**src/rtl/lumi_syncfifo_pkg.sv**
```systemverilog
// Shared LUMI constants used by the same-clock UMI buffering blocks.
package lumi_syncfifo_pkg;

  localparam int UMI_DW = 256;

endpackage

```
**src/rtl/la_syncfifo_mem.sv**
```systemverilog
// DEPTH x DW register array: one synchronous write port, one asynchronous read port.
module la_syncfifo_mem #(
  parameter int DW    = 256,
  parameter int DEPTH = 4,
  parameter int AW    = $clog2(DEPTH)
) (
  input  logic          clk,
  input  logic          we,
  input  logic [AW-1:0] waddr,
  input  logic [DW-1:0] wdata,
  input  logic [AW-1:0] raddr,
  output logic [DW-1:0] rdata
);

  logic [DW-1:0] mem [DEPTH];

  // Storage is deliberately unreset; the pointers decide what is valid.
  always_ff @(posedge clk) begin
    if (we) mem[waddr] <= wdata;
  end

  assign rdata = mem[raddr];

endmodule

```
**src/rtl/lumi_syncfifo.sv**
```systemverilog
// Single-clock UMI FIFO with first-word-fall-through output, occupancy,
// almost-full, synchronous flush and a combinational bypass mode.
module lumi_syncfifo
  import lumi_syncfifo_pkg::*;
#(
  parameter int DW    = UMI_DW,
  parameter int DEPTH = 4,
  parameter int AFULL = 3,
  localparam int AW   = $clog2(DEPTH)
) (
  input  logic          clk,
  input  logic          reset,
  input  logic          bypass,
  input  logic          flush,
  output logic          fifo_full,
  output logic          fifo_empty,
  output logic          fifo_afull,
  output logic [AW:0]   fifo_count,
  input  logic          umi_in_valid,
  input  logic [DW-1:0] umi_in_data,
  output logic          umi_in_ready,
  output logic          umi_out_valid,
  output logic [DW-1:0] umi_out_data,
  input  logic          umi_out_ready
);

  // Handshake: a word transfers on a clock edge exactly when valid and ready
  // are both high; valid never waits on ready, and data is held while valid.

  logic [AW-1:0] wr_ptr;
  logic [AW-1:0] rd_ptr;
  logic [AW:0]   count;
  logic [DW-1:0] rd_data;
  logic          push;
  logic          pop;

  // Flags come only from the registered count.
  assign fifo_count = count;
  assign fifo_full  = (count == (AW+1)'(DEPTH));
  assign fifo_empty = (count == '0);
  assign fifo_afull = (count >= (AW+1)'(AFULL));

  assign umi_in_ready  = bypass ? (umi_out_ready & ~reset)
                                : (~fifo_full & ~flush & ~reset);
  assign umi_out_valid = bypass ? umi_in_valid : ~fifo_empty;
  assign umi_out_data  = bypass ? umi_in_data  : rd_data;

  // Storage state is frozen while bypassed.
  assign push = ~bypass & umi_in_valid & umi_in_ready;
  assign pop  = ~bypass & ~fifo_empty & umi_out_ready;

  always_ff @(posedge clk or posedge reset) begin
    if (reset) begin
      wr_ptr <= '0;
      rd_ptr <= '0;
      count  <= '0;
    end else if (flush) begin
      wr_ptr <= '0;
      rd_ptr <= '0;
      count  <= '0;
    end else begin
      if (push) wr_ptr <= wr_ptr + AW'(1);
      if (pop)  rd_ptr <= rd_ptr + AW'(1);
      if (push && !pop)      count <= count + (AW+1)'(1);
      else if (pop && !push) count <= count - (AW+1)'(1);
    end
  end

  la_syncfifo_mem #(
    .DW    (DW),
    .DEPTH (DEPTH),
    .AW    (AW)
  ) u_mem (
    .clk   (clk),
    .we    (push),
    .waddr (wr_ptr),
    .wdata (umi_in_data),
    .raddr (rd_ptr),
    .rdata (rd_data)
  );

endmodule
```
**config.mk**
```make
export PLATFORM = asap7
export DESIGN_NAME = lumi_syncfifo
export DESIGN_NICKNAME = d
export VERILOG_FILES = /design/src/rtl/lumi_syncfifo_pkg.sv /design/src/rtl/la_syncfifo_mem.sv /design/src/rtl/lumi_syncfifo.sv
export SDC_FILE = /design/constraint.sdc
export NUM_CORES = 1
export LEC_CHECK = 0
export ABC_AREA = 1
export ABC_CLOCK_PERIOD_IN_PS = 464
export BUFFER_PORTS_ARGS = -buffer_cell BUFx4_ASAP7_75t_R
export CORE_ASPECT_RATIO = 1.2
export CORE_UTILIZATION = 45
export CORNER = TC
export DETAILED_ROUTE_END_ITERATION = 16
export GPL_ROUTABILITY_DRIVEN = 0
export GPL_TIMING_DRIVEN = 0
export PLACE_DENSITY = 0.6
export SLEW_MARGIN = 20
export SYNTH_ARGS = -nofsm -noshare
export SYNTH_HDL_FRONTEND = slang
export SYNTH_HIERARCHICAL = 1
export SYNTH_MINIMUM_KEEP_SIZE = 0
export SYNTH_SLANG_ARGS = --single-unit
```
**constraint.sdc**
```tcl
# times in ps, capacitances in fF
create_clock -name clk -period 464 [get_ports clk]
set_input_delay 92.8 -clock clk [delete_from_list [all_inputs] [get_ports clk]]
set_output_delay 92.8 -clock clk [all_outputs]
set_load 1 [all_outputs]
```
==> results.sh, run 1 <==
export IMPL_status="complete, but fails checks"
export IMPL_violations="setup timing"
export IMPL_fp_dieArea_um2=2270
export IMPL_hold_slack_ps=18.5
export IMPL_rsz0062_at_grt="yes"
export IMPL_clkTransAtPathRegs_ps=19
export IMPL_multi_input_area_um2=530
export IMPL_nNetsFinal=8769
export IMPL_p_per_area_nw_per_um2=7930
export IMPL_path_cells="INVx2 -> BUFx12f -> INVx13 -> BUFx12f -> BUFx6f -> NOR2x1 -> NOR2x1 -> NOR2x1 -> AO21x1 -> BUFx4"
export IMPL_synth_cells=7869
export IMPL_slowest_delay_ps=68
export IMPL_clk_path_buf_depth=3
export IMPL_hp_class="primary input to asynchronous set/reset pin"
export IMPL_finalNonFillerCells=9017
export IMPL_layout_area_seq_um2=301
export IMPL_coreArea_um2=2070
export IMPL_htree_levels=2
export IMPL_cts_root_buffer="BUFx16f"
export IMPL_max_freq_mhz=2060
export IMPL_cts_buffers=57
export IMPL_vias=65348
export IMPL_final_common_cell="OAI21x1"
export IMPL_portBuffers=525
export IMPL_cts_sinks=1031
export IMPL_fin_ws_ps=-20.5
export IMPL_yosys_warnings=33
export IMPL_mostFrequentLayoutCells="OAI21x1, INVx1, NOR2x1"
export IMPL_post_drt_via_cell_ratio=7.25
export IMPL_critPathRequiredTime_ps=371
export IMPL_die_x_um=43.6
export IMPL_cpMostUsedCell="NOR2x1"
export IMPL_synth_seq_cells=1031
export IMPL_relSlewSlack_pct=59.9
export IMPL_setup_violations=256
export IMPL_end_kind="primary output"
export IMPL_wl_per_cell_um=2.81
export IMPL_netlist_area_leader_share_pct=31.9
export IMPL_hold_violations=0
export IMPL_drt_initial_drc_count=719
export IMPL_crit_fanout=7
export IMPL_synth_area_leaders="DFFHQNx1, OAI21x1, NOR2x1"
export IMPL_yosys_area_top_type="DFFHQNx1"
export IMPL_fin_crit_sh_pct=104
export IMPL_clk_latency_ps=99
export IMPL_fin_util_pct=51.8
export IMPL_crit_type="register to primary output"
export IMPL_irDropWorstVdd_mv=5.16
export IMPL_grt_overflow_total=0
export IMPL_setup_tns_ps=-2639
export IMPL_yosysUniqueCellTypes=29
export IMPL_synth_area_um2=936
export IMPL_dp_cells=8861
export IMPL_worstMarginPinSlew_ps=128
export IMPL_cp_slowest_cell="DFFASRHQNx1"
export IMPL_track_usage_pct=13.1
export IMPL_dp_hpwl_um=18800
export IMPL_antenna_cells=0
export IMPL_area_growth_pct=14.2
export IMPL_fin_crit_ps=485
export IMPL_grt_pass1_vias=60641
export IMPL_cts_tree="built"
export IMPL_antenna_left=0
export IMPL_grt_pass1_wl_um=36800
export IMPL_first_pass_iters=4
export IMPL_maxCapViolCount=0
export IMPL_power_leakage_nw=1010
export IMPL_die_h_um=52.0
export IMPL_start_util_pct=45.3
export IMPL_rows=184
export IMPL_grt_max_degree=24
export IMPL_fillCellCount=11299
export IMPL_routed_wl_um=25400
export IMPL_drive_above_1_share_pct=19.2
export IMPL_clock_skew_ps=11.8
export IMPL_io_pins=526
export IMPL_synth_avg_cell_area_um2=0.119
export IMPL_cp_start_kind="register"
export IMPL_ys_seq_area_share_pct=32.2
export IMPL_cp_arrival_ps=392
export IMPL_drc_errors=0
export IMPL_final_max_slew_viol_count=0
-- what timing repair did --
item,4_1_cts,5_1_grt
pin swaps,74,31
setup buffers,11,2
hold buffers,0,0
resized for setup,663,66
endpoints found under the setup margin,256,256
cloned,35,2
-- kinds of logic (layout without fill, tap and decap cells) --
group                     after synthesis  after routing  share of synthesized area (%)
DFF                                  1031           1031                           32.2
buffers and inverters                1925           2606                           11.4
other                                   1              7                        0.00467
xor gates and xnor gates                1              1                         0.0171
AOI/OAI and AO/OA                    2317           2317                           28.1
and+or+nand+nor                      2594           2594                           28.3
-- flip-flops by register name, indices dropped and copies added (netlist names) --
signal / flops
rd_ptr: 2
u_mem/mem: 1024
wr_ptr: 2
fifo_count: 3
-- cells in the mapped netlist (all sizes together) --
library cell  count
XOR2              1
NAND2           525
DFFHQN         1024
OA21              1
AND3              3
AOI21             3
OAI22             1
OAI21          2052
OR3               1
AND2            257
TIEHI             1
AOI211            1
OR2               2
AO21            259
BUF             626
NOR3              1
NOR2           1290
INV            1299
DFFASRHQN         7
NAND3           515
-- area by class of cell --
| cell class | count | share of cell area [%] |
|---|---|---|
| plain buffers | 625 | 6.48 |
| clock buffers | 96 | 3.07 |
| clock inverters | 12 | 0.0955 |
| inverters | 1299 | 5.35 |
| multi-input cells | 4912 | 49.6 |
| flip-flops and latches | 1031 | 28.2 |
| well taps | 461 | 1.26 |
| tie cells | 7 | 0.0286 |
| repair buffers | 572 | 5.91 |
| repair inverters | 2 | 0.0273 |
-- report_power, final --
part           switching (mW)  leakage [nW]  internal [mW]
combinational            1.44           726           1.12
sequential              0.216           229           3.12
clock                    1.00          53.6           1.58
total                    2.66          1010           5.82
-- path summary, 6_finish.rpt --
path / startpoint / end / slack, ps / depth (start not counted)
max in group asynchronous: reset / wr_ptr[1] / 416 / 2
min: reset / fifo_count[1] / 19 / 2
min in group clk: umi_in_data[47] / u_mem/mem[1][47] / 29 / 3
max: rd_ptr[0] / umi_out_data[190] / -21 / 10
min reg2reg: u_mem/mem[1][184] / u_mem/mem[1][184] / 65 / 3
max reg2reg: fifo_count[1] / u_mem/mem[3][147] / 24 / 8
-- worst max-delay path, delay by kind of cell, from the launching register on --
family	cells	cell delay (ps)
flip-flops	1	68
buffers and inverters	6	140
AO/OA/AOI/OAI	1	25
AND/OR/NAND/NOR	3	38
-- metal layers --
layer / vias to the layer above / wire (µm) / GRT usage (%)
M1: 25836 / - / -
M2: 36472 / 10100 / 30.1
M3: 2602 / 13100 / 28.7
M4: 438 / 1600 / 2.45
M5: 0 / 623 / 2.09
M6: 0 / 0 / 0
M7: - / 0 / 0
-- through the flow --
step / power [mW] / setup WS [ps] / instance area [µm²]
2_1_floorplan: 5.09 / 79.6 / 937
3_3_place_gp: 5.70 / -14.3 / 1000
3_5_place_dp: 5.72 / -18.7 / 1000
4_1_cts: 8.49 / -29.8 / 1070
5_1_grt: 8.70 / -38.7 / 1070
6_report: 8.48 / -20.5 / 1070
No activity file was read; power rests on OpenSTA's default activity.
==> run 2: changes to the inputs <==
--- a/config.mk
+++ b/config.mk
@@ -5,7 +5,6 @@
 export SDC_FILE = /design/constraint.sdc
 export NUM_CORES = 1
 export LEC_CHECK = 0
-export ABC_AREA = 1
 export ABC_CLOCK_PERIOD_IN_PS = 464
 export BUFFER_PORTS_ARGS = -buffer_cell BUFx4_ASAP7_75t_R
 export CORE_ASPECT_RATIO = 1.2
@@ -14,7 +13,7 @@
 export DETAILED_ROUTE_END_ITERATION = 16
 export GPL_ROUTABILITY_DRIVEN = 0
 export GPL_TIMING_DRIVEN = 0
-export PLACE_DENSITY = 0.6
+export PLACE_DENSITY = 0.61
 export SLEW_MARGIN = 20
 export SYNTH_ARGS = -nofsm -noshare
 export SYNTH_HDL_FRONTEND = slang
==> run 2 against run 1 <==
  * The run still ends with setup timing unresolved
  * Die area is 19% lower
  * Highest routed layer is now M6
  * Critical path depth is 2 lower
  * Sequential share of layout area is 6.8 points higher
  * Synthesized cell count is 20% lower
  * Cell count is 18% lower
  * Maximum frequency is 1.3% lower
  * Register-to-register slack better by 41 ps
==> results.sh, run 2 <==
export IMPL_status="complete, but fails checks"
export IMPL_violations="setup timing"
export IMPL_synth_cells=6297
export IMPL_final_common_cell="DFFHQNx1"
export IMPL_clk_latency_ps=96
export IMPL_p_per_area_nw_per_um2=8200
export IMPL_yosysUniqueCellTypes=34
export IMPL_p_seq_share_pct=45.2
export IMPL_fin_crit_sh_pct=106
export IMPL_routed_wl_um=22100
export IMPL_drt_initial_drc_count=1270
export IMPL_grt_max_degree=25
export IMPL_synth_compound_area_share_pct=26.5
export IMPL_track_usage_pct=13.8
export IMPL_nNetsFinal=7156
export IMPL_grt_pass1_wl_um=31500
export IMPL_yosys_warnings=33
export IMPL_mostFrequentLayoutCells="DFFHQNx1, AO21x1, INVx1"
export IMPL_synth_area_um2=752
export IMPL_largest_reg_flops=1024
export IMPL_rsz0062_at_grt="yes"
export IMPL_hold_violations=0
export IMPL_post_place_ws_ps=7.20
export IMPL_cts_sinks=1031
export IMPL_drc_errors=0
export IMPL_synth_area_leaders="DFFHQNx1, AO21x1, OA21x2"
export IMPL_multi_input_area_um2=367
export IMPL_fillCellCount=9096
export IMPL_rows=165
export IMPL_placed_area_um2=818
export IMPL_synthAdderAreaFrac_pct=0
export IMPL_dp_hpwl_um=15800
export IMPL_synthTopCellsByCount="AO21x1, DFFHQNx1, INVx1, OA21x2, NAND2x1"
export IMPL_final_max_slew_viol_count=0
export IMPL_worstMarginPinSlew_ps=103
export IMPL_wl_m3_um=10400
export IMPL_grt_pass1_vias=52070
export IMPL_crit_fanout=11
export IMPL_netlist_area_leader_share_pct=39.7
export IMPL_synth_simple_area_share_pct=22.2
export IMPL_cp_arrival_ps=398
export IMPL_postLayoutCellArea_um2=861
export IMPL_clock_skew_ps=9.70
export IMPL_p_sw_share_pct=23.7
export IMPL_synth_top_flop_cell="DFFHQNx1"
export IMPL_synth_avg_cell_area_um2=0.119
export IMPL_antenna_cells=0
export IMPL_htree_levels=2
export IMPL_hp_class="primary input to asynchronous set/reset pin"
export IMPL_postSynth_asyncResetShare_pct=0.679
export IMPL_hold_slack_ps=23.3
export IMPL_grt_overflow_total=0
export IMPL_synth_seq_cells=1031
export IMPL_synth_most_common_cell="AO21x1"
export IMPL_intPower_mw=5.38
export IMPL_maxCapViolCount=0
export IMPL_cts_tree="built"
export IMPL_fin_ws_ps=-27.1
export IMPL_end_kind="primary output"
export IMPL_start_util_pct=45.3
export IMPL_drive_above_1_share_pct=36.8
export IMPL_fin_util_pct=51.9
export IMPL_switchingPower_mw=1.68
export IMPL_post_drt_via_cell_ratio=7.96
export IMPL_ys_seq_area_share_pct=40.1
export IMPL_max_freq_mhz=2040
export IMPL_setup_violations=256
export IMPL_clockPowerShare_pct=33.3
export IMPL_antenna_left=0
export IMPL_power_leakage_nw=897
export IMPL_r2r_setup_slack_ps=65
export IMPL_portBuffers=524
export IMPL_clk_path_buf_depth=3
export IMPL_first_pass_iters=4
export IMPL_irDropWorstVdd_mv=4.80
export IMPL_combPwrFrac_pct=21.5
export IMPL_relSlewSlack_pct=67.8
export IMPL_die_h_um=46.8
export IMPL_synth_comb_area_leader="compound AO/OA/AOI/OAI gates"
export IMPL_setup_tns_ps=-4504
export IMPL_wl_per_cell_um=3.01
export IMPL_dr_wl_m4_um=2400
export IMPL_wl_m2_um=8810
export IMPL_fp_dieArea_um2=1840
export IMPL_clkTransAtPathRegs_ps=17
export IMPL_regMostFlops="u_mem/mem"
export IMPL_yosys_area_top_type="DFFHQNx1"
export IMPL_coreArea_um2=1660
export IMPL_critPathRequiredTime_ps=371
export IMPL_synth_xor_xnor_area_share_pct=0.0892
export IMPL_io_pins=526
export IMPL_layout_area_seq_um2=301
export IMPL_area_growth_pct=14.5
export IMPL_cts_buffers=55
export IMPL_vias=58545
export IMPL_cp_start_kind="register"
export IMPL_cts_root_buffer="BUFx16f"
export IMPL_die_x_um=39.3
export IMPL_fin_crit_ps=491
export IMPL_crit_type="register to primary output"
[run 2: power groups by stage]
| stage | Clock, mW | Sequential, mW | Combinational [mW] |
|---|---|---|---|
| 2_1_floorplan | 0 | 3.28 | 1.06 |
| 3_3_place_gp | 0 | 3.28 | 1.49 |
| 3_5_place_dp | 0 | 3.28 | 1.49 |
| 4_1_cts | 2.36 | 3.20 | 1.51 |
| 5_1_grt | 2.44 | 3.20 | 1.58 |
| 6_report | 2.35 | 3.19 | 1.52 |
[run 2: metal layers]
metal | vias to the layer above | part of all wire, % | track usage (%)
M1 | 22350 | - | -
M5 | 6 | 2.0 | 1.94
M6 | 0 | 0.063 | 0
M2 | 32285 | 40 | 33.3
M7 | - | 0 | 0
M3 | 3511 | 47 | 27.5
M4 | 393 | 11 | 4.51
[run 2: cell type report]
class / count / share of cell area, %
Multi-Input combinational cell: 3883 / 42.7
Buffer: 597 / 6.88
Tap cell: 413 / 1.40
Inverter: 785 / 4.00
Clock buffer: 88 / 3.36
Clock inverter: 13 / 0.132
Tie cell: 7 / 0.0356
Sequential cell: 1031 / 35.0
Timing Repair Buffer: 534 / 6.53
[run 2: final timing paths]
| check | from | to | cells after the start |
|---|---|---|---|
| min reg2reg | u_mem/mem[1][240] | u_mem/mem[1][240] | 2 |
| max reg2reg | fifo_count[1] | u_mem/mem[1][100] | 8 |
| min in group clk | umi_in_data[248] | u_mem/mem[3][248] | 2 |
| max | rd_ptr[1] | umi_out_data[239] | 8 |
| min | reset | wr_ptr[0] | 2 |
| max in group asynchronous | reset | wr_ptr[1] | 2 |
[run 2: cells by family (layout without fill, tap and decap cells)]
kind of cell,Yosys count,after routing
AOI/OAI and AO/OA,2059,2059
xor gates and xnor gates,4,4
buffers and inverters,1382,2017
DFF,1031,1031
other,1,7
and+or+nand+nor,1820,1820
[run 2: through the flow]
step                      cells  total power [mW]
after global placement     7240              4.77
after detailed placement   7240              4.78
after global routing       7351              7.22
after CTS                  7344              7.06
final                      7351              7.06
after floorplan            6303              4.34
[run 2: timing repair]
item | in CTS | in global routing
gates resized for setup | 211 | 161
pin swaps | 0 | 1
setup endpoints to repair | 256 | 256
setup buffers | 1 | 0
cloned | 2 | 7
hold buffers | 0 | 0
[run 2: critical path: stages (launching register included)]
cell and delay, ps:
DFFASRHQNx1 63, INVx2 18, BUFx6f 25, BUFx4f 30, BUFx6f 37, OA211x2 33
AO21x1 23, AO21x1 25, BUFx4 28
